Note: the PDK is modified. The flow below ran on IHP SG13G2 with a modified .lib file, in which the cells' delays, pin capacitances and power were randomly rescaled. The results are therefore not those of the original IHP SG13G2. The other PDK files (.lef, .gds, wire RC) are unchanged.

[src/rtl/addsub_serial.sv]
// addsub_serial: multi-cycle digit-serial add/subtract unit.
//
// Works through the operands CHUNK bits per clock, least-significant chunk first.
// It uses a start/busy/done handshake and produces ALU-style status flags.
//
// Parameters
//   WIDTH  operand/result width (>= 2)
//   CHUNK  bits processed per cycle; must divide WIDTH
//
// Ports
//   clk        rising-edge clock
//   reset      synchronous, active-high reset
//   start      request; accepted only in idle or done state
//   op         00 add, 01 sub, 10 inc (a+1), 11 dec (a-1)
//   a, b       operands, latched on accept (b ignored for inc/dec)
//   busy       operation in progress
//   done       one-cycle pulse, result valid
//   sum        result, held until the next accepted start
//   carry_out  carry out of the MSB (sub/dec: 1 = no borrow)
//   overflow   signed two's-complement overflow
//   zero       sum == 0
//   neg        sum[WIDTH-1]
//
// Optional build macro
//   ADDSUB_SATURATE_EN  saturate sum to the signed limit on overflow

module addsub_serial #(
  parameter int unsigned WIDTH = 16,
  parameter int unsigned CHUNK = 4
) (
  input  logic             clk,
  input  logic             reset,
  input  logic             start,
  input  logic [1:0]       op,
  input  logic [WIDTH-1:0] a,
  input  logic [WIDTH-1:0] b,
  output logic             busy,
  output logic             done,
  output logic [WIDTH-1:0] sum,
  output logic             carry_out,
  output logic             overflow,
  output logic             zero,
  output logic             neg
);

  localparam int unsigned NChunk = WIDTH / CHUNK;
  localparam int unsigned IdxW   = (NChunk > 1) ? $clog2(NChunk) : 1;
  localparam logic [IdxW-1:0] LastIdx = IdxW'(NChunk - 1);

  if (WIDTH < 2 || (WIDTH % CHUNK) != 0) begin : g_bad_param
    $error("addsub_serial: WIDTH must be >= 2 and a multiple of CHUNK");
  end

  typedef enum logic [1:0] {StIdle, StRun, StDone} state_e;

  state_e             state_q, state_d;
  logic [WIDTH-1:0]   a_q, a_d;
  logic [WIDTH-1:0]   b_q, b_d;      // effective B operand
  logic               carry_q, carry_d;
  logic [IdxW-1:0]    idx_q, idx_d;
  logic [WIDTH-1:0]   res_q, res_d;  // working result, separate from the held output
  logic [WIDTH-1:0]   sum_q, sum_d;
  logic               cout_q, cout_d;
  logic               ovf_q, ovf_d;
  logic               zero_q, zero_d;
  logic               neg_q, neg_d;

  logic [31:0]        base;
  logic [CHUNK-1:0]   a_sl, b_sl;
  logic [CHUNK:0]     sl_sum;
  logic               ovf_w;
  logic [WIDTH-1:0]   fin_sum;

  always_comb begin
    state_d = state_q;
    a_d     = a_q;
    b_d     = b_q;
    carry_d = carry_q;
    idx_d   = idx_q;
    res_d   = res_q;
    sum_d   = sum_q;
    cout_d  = cout_q;
    ovf_d   = ovf_q;
    zero_d  = zero_q;
    neg_d   = neg_q;

    base    = 32'(idx_q) * CHUNK;
    a_sl    = a_q[base +: CHUNK];
    b_sl    = b_q[base +: CHUNK];
    sl_sum  = {1'b0, a_sl} + {1'b0, b_sl} + (CHUNK + 1)'(carry_q);
    res_d[base +: CHUNK] = sl_sum[CHUNK-1:0];

    // Same-signed operands giving a differently-signed result is equivalent
    // to carry-into-MSB xor carry-out-of-MSB.
    ovf_w   = (a_q[WIDTH-1] == b_q[WIDTH-1]) && (res_d[WIDTH-1] != a_q[WIDTH-1]);
`ifdef ADDSUB_SATURATE_EN
    // Overflow direction follows the common operand sign.
    fin_sum = ovf_w ? {a_q[WIDTH-1], {(WIDTH-1){~a_q[WIDTH-1]}}} : res_d;
`else
    fin_sum = res_d;
`endif

    unique case (state_q)
      StIdle, StDone: begin
        if (start) begin
          a_d     = a;
          idx_d   = '0;
          carry_d = (op == 2'b01) || (op == 2'b10);
          unique case (op)
            2'b00:   b_d = b;
            2'b01:   b_d = ~b;
            2'b10:   b_d = '0;
            default: b_d = '1;
          endcase
          state_d = StRun;
        end else begin
          state_d = StIdle;
        end
      end
      StRun: begin
        carry_d = sl_sum[CHUNK];
        idx_d   = idx_q + 1'b1;
        if (idx_q == LastIdx) begin
          state_d = StDone;
          sum_d   = fin_sum;
          cout_d  = sl_sum[CHUNK];
          ovf_d   = ovf_w;
          zero_d  = (fin_sum == '0);
          neg_d   = fin_sum[WIDTH-1];
        end
      end
      default: state_d = StIdle;
    endcase
  end

  always_ff @(posedge clk) begin
    if (reset) begin
      state_q <= StIdle;
      a_q     <= '0;
      b_q     <= '0;
      carry_q <= 1'b0;
      idx_q   <= '0;
      res_q   <= '0;
      sum_q   <= '0;
      cout_q  <= 1'b0;
      ovf_q   <= 1'b0;
      zero_q  <= 1'b0;
      neg_q   <= 1'b0;
    end else begin
      state_q <= state_d;
      a_q     <= a_d;
      b_q     <= b_d;
      carry_q <= carry_d;
      idx_q   <= idx_d;
      res_q   <= res_d;
      sum_q   <= sum_d;
      cout_q  <= cout_d;
      ovf_q   <= ovf_d;
      zero_q  <= zero_d;
      neg_q   <= neg_d;
    end
  end

  assign busy      = (state_q == StRun);
  assign done      = (state_q == StDone);
  assign sum       = sum_q;
  assign carry_out = cout_q;
  assign overflow  = ovf_q;
  assign zero      = zero_q;
  assign neg       = neg_q;

endmodule

[config.mk]
export PLATFORM = ihp-sg13g2
export DESIGN_NAME = addsub_serial
export DESIGN_NICKNAME = d
export VERILOG_FILES = /design/src/rtl/addsub_serial.sv
export SDC_FILE = /design/constraint.sdc
export NUM_CORES = 1
export LEC_CHECK = 0
export ABC_CLOCK_PERIOD_IN_PS = 2970
export BUFFER_PORTS_ARGS = -buffer_cell sg13g2_buf_2
export CAP_MARGIN = 30
export CORE_AREA = 25 25 150 153
export DETAILED_ROUTE_END_ITERATION = 16
export DIE_AREA = 0 0 175 178
export GPL_TIMING_DRIVEN = 0
export HOLD_SLACK_MARGIN = 0.08
export LIB_FILES = /design/modified/sg13g2_stdcell_typ_1p20V_25C.lib
export MAX_ROUTING_LAYER = Metal4
export PLACE_DENSITY = 0.66
export RECOVER_POWER = 25
export SETUP_SLACK_MARGIN = 0.2
export SKIP_LAST_GASP = 1
export SYNTH_ARGS = -nofsm -noshare
export SYNTH_HDL_FRONTEND = slang
export SYNTH_SLANG_ARGS = --single-unit
[constraint.sdc]
create_clock -name clk -period 2.97 [get_ports clk]
set_input_delay 0.4455 -clock clk [delete_from_list [all_inputs] [get_ports clk]]
set_output_delay 0.4455 -clock clk [all_outputs]
set_load 0.01 [all_outputs]
[ihp-sg13g2_excerpts/config.mk]
# Some lines of ihp-sg13g2/config.mk
# The design's config.mk overrides what is set with ?=.
export DONT_USE_CELLS += \
sg13g2_lgcp_1 \
sg13g2_sighold \
sg13g2_slgcp_1 \
sg13g2_dfrbp_2
export CORE_MARGIN ?= 17.5
export PLACE_DENSITY ?= 0.65
export MIN_ROUTING_LAYER    ?= Metal2
export MAX_ROUTING_LAYER    ?= Metal5
[ihp-sg13g2_excerpts/tech.lef]
# Some lines of ihp-sg13g2/lef/sg13g2_tech.lef
LAYER Metal2
  TYPE ROUTING ;
  DIRECTION VERTICAL ;
  PITCH 0.48 ;
  WIDTH 0.20 ;
END Metal2
LAYER Metal3
  TYPE ROUTING ;
  DIRECTION HORIZONTAL ;
  PITCH 0.42 ;
  WIDTH 0.20 ;
END Metal3
LAYER Metal4
  TYPE ROUTING ;
  DIRECTION VERTICAL ;
  PITCH 0.48 ;
  WIDTH 0.20 ;
END Metal4
LAYER Metal5
  TYPE ROUTING ;
  DIRECTION HORIZONTAL ;
  PITCH 0.42 ;
  WIDTH 0.20 ;
END Metal5
# Some lines of ihp-sg13g2/lef/sg13g2_stdcell.lef
SITE CoreSite
  CLASS CORE ;
  SIZE 0.48 BY 3.78 ;
END CoreSite
[ihp-sg13g2_excerpts/setRC.tcl]
# Some lines of ihp-sg13g2/setRC.tcl
# kohm/um and pF/um, for estimates until the routed wires are extracted.
set_layer_rc -layer Metal2 -resistance 2.53519E-03 -capacitance 1.69121E-04
set_layer_rc -layer Metal3 -resistance 1.54329E-03 -capacitance 1.82832E-04
set_layer_rc -layer Metal4 -resistance 6.31424E-04 -capacitance 1.66454E-04
set_layer_rc -layer Metal5 -resistance 6.84051E-04 -capacitance 8.57431E-05
set_wire_rc -signal -resistance 2.07259E-03 -capacitance 1.73072E-04
set_wire_rc -clock -resistance 2.48603E-03 -capacitance 1.44812E-04
[ihp-sg13g2_excerpts/modified/cells.lib]
/* Modified .lib (not the original IHP SG13G2 values) */
/* An excerpt, not the whole library; the values are the modified ones that the flow read. It holds,
   for a selection of cell families, the type with the most instances after synthesis of the first
   run. Some cells of the worst setup path after synthesis of the first run are included. Delay
   tables are given for some arcs of that path, cut to the rows and columns near its slews and
   loads. Of an arc's conditions, only those that set its delay on the path are kept. The other
   tables are samples, cut to their first index points. Other cells, attributes and tables are
   omitted. */
/* /design/modified/sg13g2_stdcell_typ_1p20V_25C.lib (modified) */
library (sg13g2_stdcell_typ_1p20V_25C) {
  delay_model : table_lookup;
  capacitive_load_unit (1,pf);
  leakage_power_unit : "1pW";
  time_unit : "1ns";
  voltage_unit : "1V";
  nom_voltage : 1.2;
  power_lut_template (POWER_7x7ds1) {
    variable_1 : input_transition_time;
    variable_2 : total_output_net_capacitance;
  }
  lu_table_template (TIMING_DELAY_7x7ds1) {
    variable_1 : input_net_transition;
    variable_2 : total_output_net_capacitance;
  }
  power_lut_template (passive_POWER_7x1ds1) {
    variable_1 : input_transition_time;
  }
  cell (sg13g2_a21oi_1) {
    area : 9.072;
    cell_leakage_power : 151.11;
    pin (Y) {
      direction : "output";
      function : "!((A1*A2)+B1)";
      internal_power () {
        related_pin : "B1";
        rise_power (POWER_7x7ds1) {
          index_1 ("0.0186, 0.0966");
          index_2 ("0.001, 0.0234");
          values ( \
            "0.00255754, 0.00306783", \
            "0.00248975, 0.00278401" \
          );
        }
      }
    }
    pin (A1) {
      direction : "input";
      capacitance : 0.00271253;
    }
    pin (A2) {
      direction : "input";
      capacitance : 0.00274454;
    }
    pin (B1) {
      direction : "input";
      capacitance : 0.00259046;
    }
  }
  cell (sg13g2_a221oi_1) {
    area : 14.5152;
    pin (Y) {
      direction : "output";
      function : "!((A1*A2)+(B1*B2)+C1)";
      timing () {
        related_pin : "A1";
        timing_sense : negative_unate;
        timing_type : combinational;
        when : "(A2 * !B1 * !B2 * !C1)";
        cell_fall (TIMING_DELAY_7x7ds1) {
          index_1 ("0.0966, 0.174, 0.3294");
          index_2 ("0.001, 0.0234");
          values ( \
            "0.0848078, 0.187717", \
            "0.108367, 0.22506", \
            "0.142895, 0.285687" \
          );
        }
      }
    }
    pin (A1) {
      direction : "input";
      capacitance : 0.0026699;
    }
    pin (A2) {
      direction : "input";
      capacitance : 0.00270222;
    }
    pin (B1) {
      direction : "input";
      capacitance : 0.00263208;
    }
    pin (B2) {
      direction : "input";
      capacitance : 0.00271853;
    }
    pin (C1) {
      direction : "input";
      capacitance : 0.00257031;
    }
  }
  cell (sg13g2_and3_1) {
    area : 12.7008;
    cell_leakage_power : 196.527;
    pin (X) {
      direction : "output";
      function : "(A*B*C)";
    }
    pin (A) {
      direction : "input";
      capacitance : 0.00271322;
    }
    pin (B) {
      direction : "input";
      capacitance : 0.00269042;
    }
    pin (C) {
      direction : "input";
      capacitance : 0.00269905;
    }
  }
  cell (sg13g2_and4_1) {
    area : 14.5152;
    pin (X) {
      direction : "output";
      function : "(A*B*C*D)";
      timing () {
        related_pin : "B";
        timing_sense : positive_unate;
        timing_type : combinational;
        cell_rise (TIMING_DELAY_7x7ds1) {
          index_1 ("0.0186, 0.0966");
          index_2 ("0.001, 0.0234");
          values ( \
            "0.149272, 0.246632", \
            "0.183744, 0.281438" \
          );
        }
      }
    }
    pin (A) {
      direction : "input";
      capacitance : 0.00253565;
    }
    pin (B) {
      direction : "input";
      capacitance : 0.0026705;
    }
    pin (C) {
      direction : "input";
      capacitance : 0.00266557;
    }
    pin (D) {
      direction : "input";
      capacitance : 0.00267409;
    }
  }
  cell (sg13g2_buf_1) {
    area : 7.2576;
    cell_leakage_power : 127.968;
    pin (X) {
      direction : "output";
      function : "A";
    }
    pin (A) {
      direction : "input";
      capacitance : 0.00224076;
    }
  }
  cell (sg13g2_buf_2) {
    area : 9.072;
    pin (X) {
      direction : "output";
      function : "A";
      timing () {
        related_pin : "A";
        timing_sense : positive_unate;
        timing_type : combinational;
        cell_rise (TIMING_DELAY_7x7ds1) {
          index_1 ("0.0966, 0.174");
          index_2 ("0.001, 0.0468");
          values ( \
            "0.150549, 0.265204", \
            "0.18955, 0.306591" \
          );
        }
      }
    }
    pin (A) {
      direction : "input";
      capacitance : 0.00259307;
    }
  }
  cell (sg13g2_dfrbpq_1) {
    area : 48.9888;
    cell_leakage_power : 449.254;
    pin (Q) {
      direction : "output";
      function : "IQ";
      timing () {
        related_pin : "CLK";
        timing_sense : non_unate;
        timing_type : rising_edge;
        cell_rise (TIMING_DELAY_7x7ds1) {
          index_1 ("0.0186, 0.0966");
          index_2 ("0.001, 0.0234");
          values ( \
            "0.212584, 0.301316", \
            "0.263681, 0.353195" \
          );
        }
      }
    }
    pin (CLK) {
      direction : "input";
      capacitance : 0.00365598;
      internal_power () {
        rise_power (passive_POWER_7x1ds1) {
          index_1 ("0.0186, 0.0966, 0.174");
          values ( \
            "0.0106049, 0.0102341, 0.0102594" \
          );
        }
      }
    }
    pin (D) {
      direction : "input";
      capacitance : 0.0018739;
    }
    pin (RESET_B) {
      direction : "input";
      capacitance : 0.00671439;
    }
    ff (IQ,IQN) {
      clear : "RESET_B'";
      clocked_on : "CLK";
      next_state : "D";
    }
  }
  cell (sg13g2_inv_1) {
    area : 5.4432;
    cell_leakage_power : 66.1534;
    pin (Y) {
      direction : "output";
      function : "!(A)";
      timing () {
        related_pin : "A";
        timing_sense : negative_unate;
        timing_type : combinational;
        cell_rise (TIMING_DELAY_7x7ds1) {
          index_1 ("0.0186, 0.0966");
          index_2 ("0.001, 0.0234, 0.039");
          values ( \
            "0.0261172, 0.107819, 0.162734", \
            "0.0505884, 0.161771, 0.218874" \
          );
        }
      }
    }
    pin (A) {
      direction : "input";
      capacitance : 0.00389973;
    }
  }
  cell (sg13g2_mux4_1) {
    area : 38.1024;
    cell_leakage_power : 669.564;
    pin (X) {
      direction : "output";
      function : "(A0*(!S0*!S1))+(A1*(S0*!S1))+(A2*(!S0*S1))+(A3*(S0*S1))";
      timing () {
        related_pin : "S0";
        timing_sense : negative_unate;
        timing_type : combinational;
        when : "(A2 * !A3 * S1)";
        cell_fall (TIMING_DELAY_7x7ds1) {
          index_1 ("0.0186, 0.0966");
          index_2 ("0.001, 0.0234");
          values ( \
            "0.307839, 0.435731", \
            "0.370396, 0.498065" \
          );
        }
      }
    }
    pin (A0) {
      direction : "input";
      capacitance : 0.00286587;
    }
    pin (A1) {
      direction : "input";
      capacitance : 0.00284253;
    }
    pin (A2) {
      direction : "input";
      capacitance : 0.00286448;
    }
    pin (A3) {
      direction : "input";
      capacitance : 0.00292809;
    }
    pin (S0) {
      direction : "input";
      capacitance : 0.00849624;
    }
    pin (S1) {
      direction : "input";
      capacitance : 0.00516859;
    }
  }
  cell (sg13g2_nand2_1) {
    area : 7.2576;
    cell_leakage_power : 103.182;
    pin (Y) {
      direction : "output";
      function : "!(A*B)";
      timing () {
        related_pin : "A";
        timing_sense : negative_unate;
        timing_type : combinational;
        cell_rise (TIMING_DELAY_7x7ds1) {
          index_1 ("0.0186, 0.0966, 0.174");
          index_2 ("0.001, 0.0234");
          values ( \
            "0.0383934, 0.146794", \
            "0.0738625, 0.218877", \
            "0.091563, 0.275991" \
          );
        }
      }
      internal_power () {
        related_pin : "B";
        rise_power (POWER_7x7ds1) {
          index_1 ("0.0186, 0.0966");
          index_2 ("0.001, 0.0234, 0.039");
          values ( \
            "0.00324167, 0.00348686, 0.00344584", \
            "0.00298816, 0.00326064, 0.00326927" \
          );
        }
      }
    }
    pin (A) {
      direction : "input";
      capacitance : 0.00369399;
    }
    pin (B) {
      direction : "input";
      capacitance : 0.00381199;
    }
  }
  cell (sg13g2_nor2_1) {
    area : 7.2576;
    cell_leakage_power : 101.996;
    pin (Y) {
      direction : "output";
      function : "!(A+B)";
    }
    pin (A) {
      direction : "input";
      capacitance : 0.0026758;
    }
    pin (B) {
      direction : "input";
      capacitance : 0.00256877;
    }
  }
  cell (sg13g2_nor4_2) {
    area : 21.7728;
    pin (Y) {
      direction : "output";
      function : "!(A+B+C+D)";
      timing () {
        related_pin : "B";
        timing_sense : negative_unate;
        timing_type : combinational;
        cell_fall (TIMING_DELAY_7x7ds1) {
          index_1 ("0.0186, 0.0966");
          index_2 ("0.001, 0.0468, 0.078");
          values ( \
            "0.0404373, 0.118192, 0.168171", \
            "0.0855594, 0.185573, 0.238181" \
          );
        }
      }
    }
    pin (A) {
      direction : "input";
      capacitance : 0.00506781;
    }
    pin (B) {
      direction : "input";
      capacitance : 0.0050311;
    }
    pin (C) {
      direction : "input";
      capacitance : 0.00499141;
    }
    pin (D) {
      direction : "input";
      capacitance : 0.00486989;
    }
  }
  cell (sg13g2_o21ai_1) {
    area : 9.072;
    cell_leakage_power : 186.161;
    pin (Y) {
      direction : "output";
      function : "!((A1+A2)*B1)";
      timing () {
        related_pin : "A1";
        timing_sense : negative_unate;
        timing_type : combinational;
        cell_rise (TIMING_DELAY_7x7ds1) {
          index_1 ("0.0966, 0.174");
          index_2 ("0.001, 0.0234");
          values ( \
            "0.168766, 0.453177", \
            "0.201575, 0.502264" \
          );
        }
      }
    }
    pin (A1) {
      direction : "input";
      capacitance : 0.0030344;
    }
    pin (A2) {
      direction : "input";
      capacitance : 0.00300654;
    }
    pin (B1) {
      direction : "input";
      capacitance : 0.00288867;
    }
  }
  cell (sg13g2_or4_1) {
    area : 14.5152;
    cell_leakage_power : 130.314;
    pin (X) {
      direction : "output";
      function : "(A+B+C+D)";
      timing () {
        related_pin : "A";
        timing_sense : positive_unate;
        timing_type : combinational;
        cell_rise (TIMING_DELAY_7x7ds1) {
          index_1 ("0.0186, 0.0966, 0.174");
          index_2 ("0.001, 0.0234");
          values ( \
            "0.071603, 0.145422", \
            "0.117268, 0.190925", \
            "0.148823, 0.223789" \
          );
        }
      }
    }
    pin (A) {
      direction : "input";
      capacitance : 0.00351948;
    }
    pin (B) {
      direction : "input";
      capacitance : 0.00339612;
    }
    pin (C) {
      direction : "input";
      capacitance : 0.00335157;
    }
    pin (D) {
      direction : "input";
      capacitance : 0.00323991;
    }
  }
  cell (sg13g2_tiehi) {
    area : 7.2576;
    cell_leakage_power : 84.1958;
    pin (L_HI) {
      direction : "output";
      function : "1";
    }
  }
  cell (sg13g2_xnor2_1) {
    area : 14.5152;
    cell_leakage_power : 262.935;
    pin (Y) {
      direction : "output";
      function : "!(A^B)";
      timing () {
        related_pin : "A";
        timing_sense : non_unate;
        timing_type : combinational;
        cell_rise (TIMING_DELAY_7x7ds1) {
          index_1 ("0.0186, 0.0966");
          index_2 ("0.001, 0.0234");
          values ( \
            "0.0565719, 0.193872", \
            "0.0852153, 0.227326" \
          );
        }
      }
    }
    pin (A) {
      direction : "input";
      capacitance : 0.00505961;
    }
    pin (B) {
      direction : "input";
      capacitance : 0.00457948;
    }
  }
}
# results with the modified .lib
## Word-level counts from Yosys, hierarchy flattened

Index checks and enable logic that the tools add are counted.

- Add/subtract/negate cells: 4
- Multipliers: 0
- Divide/modulo/power cells: 0
- Order comparisons: 0
- Equal/unequal tests: 9
- Shift operators: 4
- Mux-type cells: 9
- Bitwise gates (word level): 1
- Reductions and logical operators: 10

Operators by type and width:

| kind | number |
|---|---|
| $pmux W16 S3 | 1 |
| $neg A4 Y34 | 1 |
| $shift A4 B34 Y16 const A | 1 |
| $shiftx A4 B34 Y16 | 1 |
| $shiftx A16 B5 Y4 | 2 |
| $bwmux W16 | 1 |
| $logic_not A16 Y1 | 1 |
| $not A16 Y16 | 1 |
| $pmux W2 S2 | 2 |
| $eq A2 B2 Y1 const B | 3 |
| $reduce_and A2 Y1 | 3 |
| $add A4 B4 Y5 | 1 |
| $add A5 B1 Y5 | 1 |
| $eq A2 B1 Y1 const B | 2 |
| $logic_not A2 Y1 | 2 |
| $mux W2 | 2 |
| $add A2 B1 Y2 const B | 1 |
| $mux W1 | 2 |
| $ne A2 B1 Y1 const B | 1 |
| $ne A2 B2 Y1 const B | 1 |
| $pmux W1 S2 | 1 |
| $reduce_bool A2 Y1 | 1 |
| $reduce_or A2 Y1 | 1 |
| $eq A1 B1 Y1 | 1 |
| other kinds (3) | 3 |

- Register bits after elaboration: 73
- Latch bits: 0
- RAM bits: 0
- Memory bits (read-only): 0
- Bits of input ports: 37
- Output and inout bits: 22
- Logic and storage cells: 48
- Memories kept: 0

## Depth between registers and ports, before layout

Gate-level depths: netlist of the first run.

- Depth after elaboration: 7
- Mapped depth: 9
- Depth with buffers taken out: 6

## Worst setup path before layout of the first run

No wires, ideal clock.

- Path kind: flip-flop to flip-flop
- From: register idx_q[1]
- To: register ovf_q (netlist: overflow)
- Setup time: 0.190 ns
- Data arrival time: 2.045 ns
- Data required time: 2.780 ns
- Path slack: 0.735 ns
- Cell stages (with the launch flop): 9
- Buffers on the path: 2
- Clock period less this slack: 2.235 ns
- Cells stage by stage: dfrbpq_1 -> buf_16 -> mux4_1 -> o21ai_1 -> a221oi_1 -> o21ai_1 -> buf_2 -> and4_1 -> nor4_2

- Cells in the longest elaborated chain, start to end: 7
- Elaborated cells on any way between the ends: 12
- Classes of those cells: add/sub: 3; eq/ne: 2; shift: 4; mux: 1; reduce/logical: 2

Ends and longest elaborated chain:

| item | line | RTL |
|---|---|---|
| from (decl) | 60 | `logic [IdxW-1:0] idx_q, idx_d;` |
| from (signal assigned) | 154 | `idx_q <= idx_d;` |
| $shiftx A16 B5 Y4 (on tied branches) | 88, 89 |  |
| $add A4 B4 Y5 | 90 | `sl_sum = {1'b0, a_sl} + {1'b0, b_sl} + (CHUNK + 1)'(carry_q);` |
| $add A5 B1 Y5 | 90 |  |
| $shiftx A4 B34 Y16 | 91 | `res_d[base +: CHUNK] = sl_sum[CHUNK-1:0];` |
| $bwmux W16 | 91 |  |
| $ne A1 B1 Y1 | 95 | `ovf_w = (a_q[WIDTH-1] == b_q[WIDTH-1]) && (res_d[WIDTH-1] != a_q[WIDTH-1]);` |
| $logic_and A1 B1 Y1 | 95 |  |
| to (signal assigned) | 158 | `ovf_q <= ovf_d;` |
| to (decl) | 64 | `logic ovf_q, ovf_d;` |

Parallel ways exist; a longest one is shown, timed or not.
A chain may end at the register's enable or synchronous reset.

## Final worst setup path of the first run

Ends and elaborated chain as after synthesis.

## Use of the excerpt's cells after synthesis of the first run

Cells by type:

| library cell | number | total area (sq um) |
|---|---|---|
| nand2_1 | 81 | 587.9 |
| dfrbpq_1 | 70 | 3429.2 |
| nor2_1 | 54 | 391.9 |
| a21oi_1 | 53 | 480.8 |
| buf_1 | 24 | 174.2 |
| xnor2_1 | 23 | 333.8 |
| o21ai_1 | 9 | 81.6 |
| mux4_1 | 8 | 304.8 |
| inv_1 | 7 | 38.1 |
| or4_1 | 4 | 58.1 |
| and3_1 | 4 | 50.8 |
| buf_2 | 4 | 36.3 |
| a221oi_1 | 2 | 29.0 |
| nor4_2 | 1 | 21.8 |
| and4_1 | 1 | 14.5 |
| tiehi | 1 | 7.3 |
| types not in the excerpt (15) | 80 | 834.4 |
| total | 426 | 6874.6 |

## Cell delays on the worst setup path before layout of the first run

No wires, ideal clock.

- Path kind: flip-flop to flip-flop
- Launch clock arrival: 0.0000 ns

Arcs:

| library cell | pins | transitions | slew at the input (ns) | fanout | load (pF) | cell delay (ns) | arrival at the output (ns) |
|---|---|---|---|---|---|---|---|
| dfrbpq_1 | CLK->Q | rise->rise | 0.0000 | 1 | 0.0172 | 0.2643 | 0.2643 |
| buf_16 | A->X | rise->rise | 0.1077 | 8 | 0.0539 | 0.1736 | 0.4378 |
| mux4_1 | S0->X | rise->fall | 0.0502 | 4 | 0.0142 | 0.4087 | 0.8466 |
| o21ai_1 | A1->Y | fall->rise | 0.1151 | 4 | 0.0117 | 0.3148 | 1.1613 |
| a221oi_1 | A1->Y | rise->fall | 0.2814 | 4 | 0.0124 | 0.2008 | 1.3622 |
| o21ai_1 | A1->Y | fall->rise | 0.1575 | 1 | 0.0026 | 0.2163 | 1.5785 |
| buf_2 | A->X | rise->rise | 0.1349 | 6 | 0.0165 | 0.2090 | 1.7874 |
| and4_1 | B->X | rise->rise | 0.0791 | 1 | 0.0050 | 0.1935 | 1.9810 |
| nor4_2 | B->Y | rise->fall | 0.0564 | 1 | 0.0019 | 0.0640 | 2.0450 |

- Data arrival time: 2.0450 ns
- Data required time: 2.7798 ns
- Path slack: 0.7348 ns

# results with the modified .lib
==> results of run 1 <==
-- layer usage --
metal,global-route usage,vias up
Metal5,-,-
Metal4,0,0
Metal3,0.0963,68
Metal2,0.166,1442
Metal1,-,1785
-- per-stage QoR --
step | power, mW | std cells | hold WS, ns | cell area [um^2] | worst slack, ns
2_1_floorplan | 1.51 | 495 | 0.383 | 7380 | 0.735
3_3_place_gp | 1.58 | 550 | 0.400 | 7870 | 0.438
3_5_place_dp | 1.60 | 573 | 0.406 | 8040 | -0.417
4_1_cts | 2.63 | 602 | 0.0828 | 8510 | 0.225
5_1_grt | 2.72 | 611 | 0.0774 | 8630 | 0.199
6_report | 2.63 | 611 | 0.108 | 8630 | 0.413
-- layout make-up --
cell class                 count  area share
inverter                       7     0.00442
buffer                        31      0.0341
timing repair buffer          89      0.0919
multi-input combinational    317       0.361
clock buffer                  17      0.0454
clock inverter                10     0.00631
tie                           70      0.0589
sequential                    70       0.398
-- sequential cells by signal, summed over array words and instances, names as in the netlist --
| register | count |
|---|---|
| a_q | 16 |
| b_q | 16 |
| sum | 16 |
| res_q | 14 |
| idx_q | 2 |
| state_q | 2 |
| carry_out | 1 |
| carry_q | 1 |
| overflow | 1 |
| zero | 1 |
-- critical path, delay by kind of cell, from the launching register on --
kind,cells,cell delay [ns]
DFF,1,0.31
and+or+nand+nor,3,0.57
buffers and inverters,5,1.25
AOI/OAI and AO/OA,2,0.27
-- final timing paths --
path / from / end / slack (ns)
worst min-delay path: a[0] / a_q[0] / 0.11
worst min register to register: sum[6] / sum[6] / 0.42
worst max-delay path: idx_q[1] / overflow / 0.41
worst max register to register: idx_q[1] / overflow / 0.41
-- what timing repair did --
item / 4_1_cts / 5_1_grt
setup buffers: 2 / 2
endpoints found under the hold margin: 0 / 7
endpoints found under the setup margin: 28 / 26
hold buffers: 0 / 7
pin swaps: 1 / 4
gates resized for setup: 3 / 4
-- synthesized netlist by cell type, drive strengths merged, types with 3 or more instances --
master / count
nand2b: 24
dfrbpq: 70
or2: 3
nor4: 3
mux4: 8
o21ai: 9
and2: 3
nor3: 25
a21oi: 53
nand3: 3
nor2b: 5
buf: 31
a22oi: 5
nand2: 81
and3: 4
inv: 7
or4: 4
nor2: 54
xnor2: 23
-- logic make-up (layout without fill, tap and decap cells) --
kind of cell,Yosys count,in the layout,synth area share
and+or+nand+nor,211,211,0.252
AOI/OAI and AO/OA,71,71,0.0976
DFF,70,70,0.499
buffers and inverters,38,154,0.0483
xor gates and xnor gates,25,25,0.0528
muxes,10,10,0.0496
other,1,70,0.00106
-- power by group through the flow --
stage	registers, mW	logic (mW)	clock network (mW)
after global placement	1.31	0.269	0
after CTS	1.29	0.286	1.06
after floorplan	1.31	0.206	0
final	1.29	0.300	1.04
after global routing	1.29	0.327	1.11
after detailed placement	1.31	0.284	0
==> summary.md, run 1 <==
| Metric | Value |
|---|---|
| Clk buf depth | 2 |
| Metal2 WL | 7560 um |
| Req. time, crit path | 3.38 ns |
| Tap cells | 0 |
| Slew @ Worst Pin | 0.411 ns |
| Most frequent CP cell | buf_1 |
| Peak VDD IR | 3.64 mV |
| RSZ-0062 raised after global routing | false |
| First-pass GRT wire length | 22100 um |
| Max_cap viols | 0 |
| Nets | 640 |
| Worst-path fanout max | 8 |
| Max-fanout violation count | 1 |
| Via density | 5.39 |
| Metal3 routed wirelength | 6030 um |
| Commonest cells after routing, fill and taps aside | nand2_1, dfrbpq_1, tiehi |
| Top Metal Used | Metal4 |
| Clock transition at the registers of the reported paths | 0.07 ns |
| Setup TNS | 0 ns |
| Tcrit/Tclk final | 0.861 |
| Starting density of the core | 0.443 |
| Inserted Diodes | 0 |
| IO buf count | 55 |
| Final hold violation count | 0 |
| WHS Path Cells | 3 |
| I/O pins | 59 |
| Pwr Density | 305 mW/mm^2 |
| Crit-path cells | buf_16, buf_2, buf_1, nand2_2, nor2_2, buf_1, buf_1, o21ai_1, a21oi_1, nor4_2 |
| DR pass1 iterations | 5 |
| Post-Synthesis Cells | 426 |
| Pin count of the biggest net entering global routing | 17 |
| Crit-path max cell delay | 0.34 ns |
| Number of synthesized register bits | 70 |
| CTS tree | done |
| Reg2reg path depth | 10 |
| Static Leak | 642 nW |
| Die height | 178 um |
| CP startpoint kind | register |
| Final worst path period need | 2.56 ns |
| Relative slew slack | 0.836 |
| DRT antenna net count | 0 |
| Vias in the first global route | 3422 |
| Clock power share | 0.396 |
| Sequential share of the synthesized area | 0.499 |
| Synth warn | 1 |
| H-tree depth | 4 |
| Crit. End Element | register |
| Flop pwr share | 0.490 |
| Sink Count | 70 |
| # DRC | 0 |
| Slew Limit Fails | 0 |
| Setup CP Type | register to register |
| GP Congestion | 0.628 |
| Die width | 175 um |
| Setup Skew | 0.00737 ns |
| Synth area leader | dfrbpq_1 |
| Area Overhead vs Synth | 25.5% |
| Sw frac | 0.175 |
| Grt ovf | 0 |
| Switching power | 0.460 mW |
| Finished Core Util | 0.556 |
| Die ar. | 0.0312 mm^2 |
| Vias after detailed routing | 3295 |
| Core Rows | 33 |
| Fillers | 894 |
| Final Setup Violations | 0 |
| Commonest non-fill, non-tap cell in the layout | nand2_1 |
| Syn Area/Cell | 16.1 um^2 |
| CTS buffer count | 17 |
| Total wire length | 14000 um |
| Register area | 0.00343 mm^2 |
| Main area contributors after synthesis | dfrbpq_1, nand2_1, a21oi_1, nor2_1, xnor2_1 |
| Initial antenna violation count | 0 |
| Worst min path class | input port to register |
| Violated checks | max-fanout violations |
| Critical path's slowest cell | buf_1 |
| Wire length on Metal4 | 443 um |
| Fmax achieved | 0.391 GHz |
| Area of the multi-input gates | 0.00312 mm^2 |
| HPWL after DPL | 11300 um |
| Total track usage | 0.0882 |
| Post-Syn Area | 0.00687 mm^2 |
| Crit path DAT | 2.97 ns |
| Worst-Skew Late Latency | 0.59 ns |
| Comb power frac | 0.114 |
| Dominant synthesized flop cell | dfrbpq_1 |
| Share of cells above drive strength 1 | 0.108 |
| Core Box Area | 0.0155 mm^2 |
| Status | finished with violations |
| Top cell type's share of synthesized area | 0.499 |
| DR iter-0 viols | 163 |
| Routed length per placed instance | 23.0 um |
| Int Pwr | 2.17 mW |
| Synth cell types | 31 |
| Root Driver | buf_4 |
Note: power is estimated with default switching activity, not from simulation.
==> inputs of run 2 (changes only) <==
--- a/config.mk
+++ b/config.mk
@@ -5,16 +5,17 @@
 export SDC_FILE = /design/constraint.sdc
 export NUM_CORES = 1
 export LEC_CHECK = 0
+export ABC_AREA = 1
 export ABC_CLOCK_PERIOD_IN_PS = 2970
 export BUFFER_PORTS_ARGS = -buffer_cell sg13g2_buf_2
 export CAP_MARGIN = 30
-export CORE_AREA = 25 25 150 153
+export CORE_AREA = 25 25 146 149
+export CTS_CLUSTER_SIZE = 6
 export DETAILED_ROUTE_END_ITERATION = 16
-export DIE_AREA = 0 0 175 178
+export DIE_AREA = 0 0 171 174
 export GPL_TIMING_DRIVEN = 0
 export HOLD_SLACK_MARGIN = 0.08
 export LIB_FILES = /design/modified/sg13g2_stdcell_typ_1p20V_25C.lib
-export MAX_ROUTING_LAYER = Metal4
 export PLACE_DENSITY = 0.66
 export RECOVER_POWER = 25
 export SETUP_SLACK_MARGIN = 0.2
# results with the modified .lib
==> summary.md, run 2 <==
| Metric | Value |
|---|---|
| Root Driver | buf_4 (unchanged) |
| Static Leak | 577 nW (was 642 nW) |
| Vias in the first global route | 3350 (was 3422) |
| Vias after detailed routing | 3246 (was 3295) |
| Crit-path cells | buf_16, inv_8, nor2_2, buf_8, buf_2, a22oi_1, nand2_2, nor2_2, nor2_2, xor2_1, buf_8, a21oi_1, nor2_2, nand2_1, nor2b_1, a21oi_1, nor2b_2 (was buf_16, buf_2, buf_1, nand2_2, nor2_2, buf_1, buf_1, o21ai_1, a21oi_1, nor4_2) |
| Count leader, synth | a21oi_1 (was nand2_1) |
| I/O pins | 59 (unchanged) |
| Final Setup Violations | 0 (unchanged) |
| Dominant synthesized flop cell | dfrbpq_1 (unchanged) |
| CTS tree | done (unchanged) |
| Top cell type's share of synthesized area | 0.538 (was 0.499) |
| Worst r2r src | idx_q[0] (was idx_q[1]) |
| Pwr Density | 318 mW/mm^2 (was 305 mW/mm^2) |
| H-tree depth | 4 (unchanged) |
| Synth warn | 1 (unchanged) |
| Crit path DAT | 3.03 ns (was 2.97 ns) |
| RSZ-0062 raised after global routing | false (unchanged) |
| Cell family with most CP delay | simple AND/OR/NAND/NOR gates (was buffers and inverters) |
| Flop pwr share | 0.489 (was 0.490) |
| Commonest cells after routing, fill and taps aside | a21oi_1, tiehi, dfrbpq_1 (was nand2_1, dfrbpq_1, tiehi) |
| Sequential share of the synthesized area | 0.538 (was 0.499) |
| Int Pwr | 2.20 mW (was 2.17 mW) |
| DR pass1 iterations | 4 (was 5) |
| Initial antenna violation count | 0 (unchanged) |
| IO buf count | 57 (was 55) |
| Inserted Diodes | 0 (unchanged) |
| Via density | 5.24 (was 5.39) |
| Max-fanout violation count | 1 (unchanged) |
| Status | finished with violations (unchanged) |
| DP Worst Slack | -0.00651 ns (was -0.417 ns) |
| Nets | 650 (was 640) |
| Clock transition at the registers of the reported paths | 0.07 ns (about the same) |
| GP Congestion | 0.490 (was 0.628) |
| Tap cells | 0 (unchanged) |
| CP Buf/Inv Count | 5 (unchanged) |
| Post-Syn Area | 0.00647 mm^2 (was 0.00687 mm^2) |
| Clock power share | 0.389 (was 0.396) |
| Max_cap viols | 0 (unchanged) |
| Final setup margin | 0.370 ns (was 0.413 ns) |
| Slew Limit Fails | 0 (unchanged) |
| Clk buf depth | 2 (unchanged) |
| CTS buffer count | 17 (unchanged) |
| Worst-path fanout max | 8 (unchanged) |
| Die width | 171 um (was 175 um) |
| CP startpoint kind | register (unchanged) |
| Comb power frac | 0.122 (was 0.114) |
| Grt ovf | 0 (unchanged) |
| Relative slew slack | 0.800 (was 0.836) |
| Total track usage | 0.0679 (was 0.0882) |
| Wire length on Metal4 | 333 um (was 443 um) |
| Fin Hold WS | 0.103 ns (was 0.108 ns) |
| Pin count of the biggest net entering global routing | 17 (unchanged) |
| CP Launch Point | idx_q[0] (was idx_q[1]) |
| Number of synthesized register bits | 71 (was 70) |
| # DRC | 0 (unchanged) |
| Total wire length | 14300 um (was 14000 um) |
| Peak VDD IR | 6.63 mV (was 3.64 mV) |
| Synth cell types | 25 (was 31) |
| Synth area leader | dfrbpq_1 (unchanged) |
| Post-Synthesis Cells | 420 (was 426) |
| Placed instance area | 0.00765 mm^2 (was 0.00804 mm^2) |
| Syn Area/Cell | 15.4 um^2 (was 16.1 um^2) |
| Die ar. | 0.0298 mm^2 (was 0.0312 mm^2) |
| Starting density of the core | 0.444 (was 0.443) |
| Slew @ Worst Pin | 0.502 ns (was 0.411 ns) |
| Core Rows | 32 (was 33) |
| Routed length per placed instance | 23.1 um (was 23.0 um) |
| Crit. End Element | register (unchanged) |
| Top Metal Used | Metal4 (unchanged) |
| Setup CP Type | register to register (unchanged) |
| Core Box Area | 0.0146 mm^2 (was 0.0155 mm^2) |
| Fmax achieved | 0.385 GHz (was 0.391 GHz) |
| First-pass GRT wire length | 22400 um (was 22100 um) |
| Critical path's slowest cell | dfrbpq_1 (was buf_1) |
| Sink Count | 71 (was 70) |
| Violated checks | max-fanout violations (unchanged) |
| Tcrit/Tclk final | 0.876 (was 0.861) |
| Worst-Skew Late Latency | 0.59 ns (about the same) |
| Commonest cells post-synth | a21oi_1, dfrbpq_1, inv_1 (was nand2_1, dfrbpq_1, nor2_1) |
| DRT antenna net count | 0 (unchanged) |
| Crit-path max cell delay | 0.31 ns (was 0.34 ns) |
| Share of cells above drive strength 1 | 0.144 (was 0.108) |
| HPWL after DPL | 11000 um (was 11300 um) |
| Req. time, crit path | 3.39 ns (was 3.38 ns) |
| Final hold violation count | 0 (unchanged) |
| Metal3 routed wirelength | 6220 um (was 6030 um) |
| Setup Skew | 0.00825 ns (was 0.00737 ns) |
| Switching power | 0.491 mW (was 0.460 mW) |
| Main area contributors after synthesis | dfrbpq_1, a21oi_1, o21ai_1, inv_1, nor2_1 (was dfrbpq_1, nand2_1, a21oi_1, nor2_1, xnor2_1) |
| Die height | 174 um (was 178 um) |
| Metal2 WL | 7780 um (was 7560 um) |
| Worst min path class | input port to register (unchanged) |
| Final worst path period need | 2.60 ns (was 2.56 ns) |
| Sw frac | 0.183 (was 0.175) |
| DR iter-0 viols | 186 (was 163) |
| Commonest non-fill, non-tap cell in the layout | a21oi_1 (was nand2_1) |
| Post-route cell area | 0.00845 mm^2 (was 0.00863 mm^2) |
| Area Overhead vs Synth | 30.7% (was 25.5%) |
| Most frequent CP cell | nor2_2 (was buf_1) |
| HP Start | a[12] (was a[0]) |
## run 2: changes by cell type in the layout (fill, tap and decap cells not counted), sizes merged, moves of 5 or more
cell / before / now
and2: 3 / 8
nor2: 54 / 41
mux4: 8 / 0
nand2b: 24 / 0
nor3: 25 / 3
a22oi: 5 / 19
dlygate4sd3: 7 / 15
o21ai: 9 / 47
nand2: 81 / 31
inv: 17 / 70
a21oi: 53 / 91
xnor2: 23 / 3
## run 2: power groups by stage
stage	registers [mW]	logic, mW	clock network (mW)
after floorplan	1.33	0.191	0
after detailed placement	1.34	0.281	0
final	1.32	0.329	1.04
after CTS	1.31	0.302	1.06
after global placement	1.34	0.264	0
after global routing	1.32	0.360	1.11
## run 2: timing repair
item,CTS,global route
setup buffers,0,11
pin swaps,0,3
hold buffers,15,0
resized for setup,3,12
endpoints found under the setup margin,9,11
endpoints found under the hold margin,15,0
## run 2: final timing paths
kind | slack (ns) | depth (start not counted) | to
hold / removal | 0.10 | 3 | a_q[12]
setup / recovery | 0.37 | 17 | zero
hold reg to reg | 0.40 | 2 | sum[14]
setup reg to reg | 0.37 | 17 | zero
## run 2: through the flow
stage / util / setup TNS [ns] / instances / power [mW]
2_1_floorplan: - / 0 / 490 / 1.52
3_3_place_gp: 0.514 / 0 / 547 / 1.60
3_5_place_dp: 0.525 / -0.00651 / 568 / 1.62
4_1_cts: 0.572 / 0 / 609 / 2.67
5_1_grt: 0.580 / 0 / 620 / 2.78
6_report: 0.580 / 0 / 620 / 2.69
## run 2: kinds of logic after synthesis
logic type      share of synthesized area
xor+xnor                           0.0202
compound gates                      0.232
simple gates                        0.118
buf+inv                            0.0909
flops                               0.538
other cells                       0.00112
## run 2: tightest hold or removal path, cell delays in order
cell and delay [ns]:
buf_2 0.09, inv_1 0.05, a21oi_1 0.06
## run 2: routing by layer
metal   track usage  vias to the layer above
Metal1            -                     1763
Metal3        0.107                       57
Metal4     0.000297                        0
Metal5            0                        -
Metal2        0.171                     1426
## run 2: final cells by class
cell class	instances	area, um^2
Fill cell	828	6120
Sequential cell	71	3480
Multi-Input combinational cell	262	2420
Timing Repair Buffer	104	991
Tie cell	71	515
Clock buffer	17	392
Inverter	61	345
Buffer	25	259
Clock inverter	9	49.0
==> inputs of run 3 (changes only) <==
--- a/config.mk
+++ b/config.mk
@@ -9,14 +9,16 @@
 export ABC_CLOCK_PERIOD_IN_PS = 2970
 export BUFFER_PORTS_ARGS = -buffer_cell sg13g2_buf_2
 export CAP_MARGIN = 30
-export CORE_AREA = 25 25 146 149
+export CELL_PAD_IN_SITES_DETAIL_PLACEMENT = 1
+export CELL_PAD_IN_SITES_GLOBAL_PLACEMENT = 2
+export CORE_AREA = 25 25 159 162
 export CTS_CLUSTER_SIZE = 6
 export DETAILED_ROUTE_END_ITERATION = 16
-export DIE_AREA = 0 0 171 174
+export DIE_AREA = 0 0 184 187
 export GPL_TIMING_DRIVEN = 0
 export HOLD_SLACK_MARGIN = 0.08
 export LIB_FILES = /design/modified/sg13g2_stdcell_typ_1p20V_25C.lib
-export PLACE_DENSITY = 0.66
+export PLACE_DENSITY_LB_ADDON = 0.1
 export RECOVER_POWER = 25
 export SETUP_SLACK_MARGIN = 0.2
 export SKIP_LAST_GASP = 1
# results with the modified .lib
==> summary.md, run 3 (synthesized netlist as in run 2, its figures left out) <==
| Metric | Value |
|---|---|
| Status | finished with violations (unchanged) |
| Violated checks | max-fanout violations (unchanged) |
| Total track usage | 0.0647 (was 0.0679) |
| Initial antenna violation count | 0 (unchanged) |
| Area Overhead vs Synth | 29.8% (was 30.7%) |
| Flop pwr share | 0.490 (was 0.489) |
| Setup Skew | 0.00929 ns (was 0.00825 ns) |
| Final Setup Violations | 0 (unchanged) |
| Final setup margin | 0.352 ns (was 0.370 ns) |
| Req. time, crit path | 3.39 ns (about the same) |
| Pin count of the biggest net entering global routing | 17 (unchanged) |
| Root Driver | buf_4 (unchanged) |
| Sink Count | 71 (unchanged) |
| CTS tree | done (unchanged) |
| Clk buf depth | 2 (unchanged) |
| Setup CP Type | register to register (unchanged) |
| Peak VDD IR | 4.20 mV (was 6.63 mV) |
| I/O pins | 59 (unchanged) |
| Max-fanout violation count | 1 (unchanged) |
| Pwr Density | 320 mW/mm^2 (was 318 mW/mm^2) |
| Sw frac | 0.186 (was 0.183) |
| DR pass1 iterations | 4 (unchanged) |
| Worst min path class | input port to register (unchanged) |
| DR iter-0 viols | 147 (was 186) |
| Setup TNS | 0 ns (unchanged) |
| Vias in the first global route | 3624 (was 3350) |
| Total wire length | 15700 um (was 14300 um) |
| Slew @ Worst Pin | 0.418 ns (was 0.502 ns) |
| Slew Limit Fails | 0 (unchanged) |
| Fillers | 1265 (was 828) |
| Comb power frac | 0.117 (was 0.122) |
| Starting density of the core | 0.366 (was 0.444) |
| Grt ovf | 0 (unchanged) |
| GP Congestion | 0.502 (was 0.490) |
| Commonest non-fill, non-tap cell in the layout | a21oi_1 (unchanged) |
| CP startpoint kind | register (unchanged) |
| Die height | 187 um (was 174 um) |
| Worst-Skew Late Latency | 0.59 ns (about the same) |
| H-tree depth | 4 (unchanged) |
| Vias after detailed routing | 3228 (was 3246) |
| IO buf count | 57 (unchanged) |
| Routed length per placed instance | 25.5 um (was 23.1 um) |
| Clock power share | 0.393 (was 0.389) |
| First-pass GRT wire length | 24400 um (was 22400 um) |
| Int Pwr | 2.18 mW (was 2.20 mW) |
| Nets | 646 (was 650) |
| Core Box Area | 0.0177 mm^2 (was 0.0146 mm^2) |
| Final worst path period need | 2.62 ns (was 2.60 ns) |
| Static Leak | 778 nW (was 577 nW) |
| Final Power | 2.68 mW (was 2.69 mW) |
| Clock transition at the registers of the reported paths | 0.07 ns (about the same) |
| DP Worst Slack | -0.229 ns (was -0.00651 ns) |
| Crit. End Element | register (unchanged) |
| # DRC | 0 (unchanged) |
| Crit path DAT | 3.04 ns (was 3.03 ns) |
| Die ar. | 0.0344 mm^2 (was 0.0298 mm^2) |
| Share of cells above drive strength 1 | 0.138 (was 0.144) |
| CTS buffer count | 17 (unchanged) |
| RSZ-0062 raised after global routing | true (was false) |
| Final hold violation count | 0 (unchanged) |
| Switching power | 0.499 mW (was 0.491 mW) |
| Worst-path fanout max | 8 (unchanged) |
| Core Rows | 35 (was 32) |
| Inserted Diodes | 0 (unchanged) |
| Relative slew slack | 0.833 (was 0.800) |
| Via density | 5.24 (about the same) |
| Fmax achieved | 0.382 GHz (was 0.385 GHz) |
| Die width | 184 um (was 171 um) |
| Tap cells | 0 (unchanged) |
| Commonest cells after routing, fill and taps aside | a21oi_1, tiehi, dfrbpq_1 (unchanged) |
| HPWL after DPL | 12200 um (was 11000 um) |
| Max_cap viols | 0 (unchanged) |
| DRT antenna net count | 0 (unchanged) |
| Tcrit/Tclk final | 0.881 (was 0.876) |
==> run 3: cell types whose count changed in the layout (fill, tap and decap cells not counted) <==
cell | previous run | this run
a21oi_1 | 85 | 88
a21oi_2 | 6 | 3
buf_1 | 63 | 61
buf_2 | 46 | 44
buf_8 | 19 | 17
buf_4 | 2 | 3
dlygate4sd3_1 | 15 | 16
nor2_1 | 32 | 31
nor2_2 | 9 | 10
nor2b_1 | 8 | 7
nor2b_2 | 1 | 2
==> run 3: critical path: stages, from the launching register on <==
cell and delay [ns]:
dfrbpq_1 0.31, buf_16 0.18, inv_8 0.04, nor2_2 0.15, buf_8 0.20, buf_4 0.21, a22oi_1 0.10, nand2_2 0.14
nor2_2 0.10, nor2_2 0.10, xor2_1 0.24, a21oi_1 0.17, nor2_2 0.12, nand2_1 0.13, nor2b_2 0.10, a21oi_1 0.09
nor2b_2 0.08
==> run 3: cell type report <==
| type | instances | area (um^2) | area share |
|---|---|---|---|
| buffer | 25 | 243 | 0.0290 |
| clock buffer | 17 | 392 | 0.0467 |
| clock inverter | 9 | 49.0 | 0.00584 |
| inverter | 61 | 345 | 0.0411 |
| multi-input combinational | 262 | 2410 | 0.287 |
| sequential | 71 | 3480 | 0.415 |
| tie | 71 | 515 | 0.0614 |
| timing repair buffer | 100 | 958 | 0.114 |
==> run 3: path summary, 6_finish.rpt <==
check                               from  endpoint  slack [ns]  cells past startpoint
worst min-delay path                b[8]    b_q[8]        0.13                      3
worst max register to register  idx_q[0]      zero        0.35                     16
worst max-delay path            idx_q[0]      zero        0.35                     16
worst min register to register   sum[14]   sum[14]        0.40                      2
==> run 3: per-stage QoR <==
stage	std cells	hold WS (ns)	util	instance area [um^2]
global route	616	0.0821	0.476	8400
finish	616	0.133	0.476	8400
detailed placement	568	0.383	0.433	7650
CTS	612	0.0902	0.474	8370
floorplan	490	0.389	-	6980
global placement	547	0.374	0.424	7490
==> run 3: what timing repair did <==
action	in CTS	in global routing
hold endpoints to repair	15	1
gates resized for setup	7	6
setup buffers	3	3
hold buffers	15	1
endpoints found under the setup margin	12	10
pin swaps	2	2
==> run 3: power groups by stage <==
stage	logic, mW	clock network (mW)	registers, mW
after floorplan	0.191	0	1.33
after global placement	0.269	0	1.34
after detailed placement	0.285	0	1.34
after CTS	0.310	1.08	1.31
after global routing	0.351	1.12	1.32
final	0.314	1.05	1.31
==> run 3: metal layers <==
layer / track usage / routed length, um / up-vias
Metal5: 0 / 31 / -
Metal4: 0 / 97 / 2
Metal2: 0.148 / 8050 / 1448
Metal1: - / - / 1756
Metal3: 0.114 / 7530 / 22
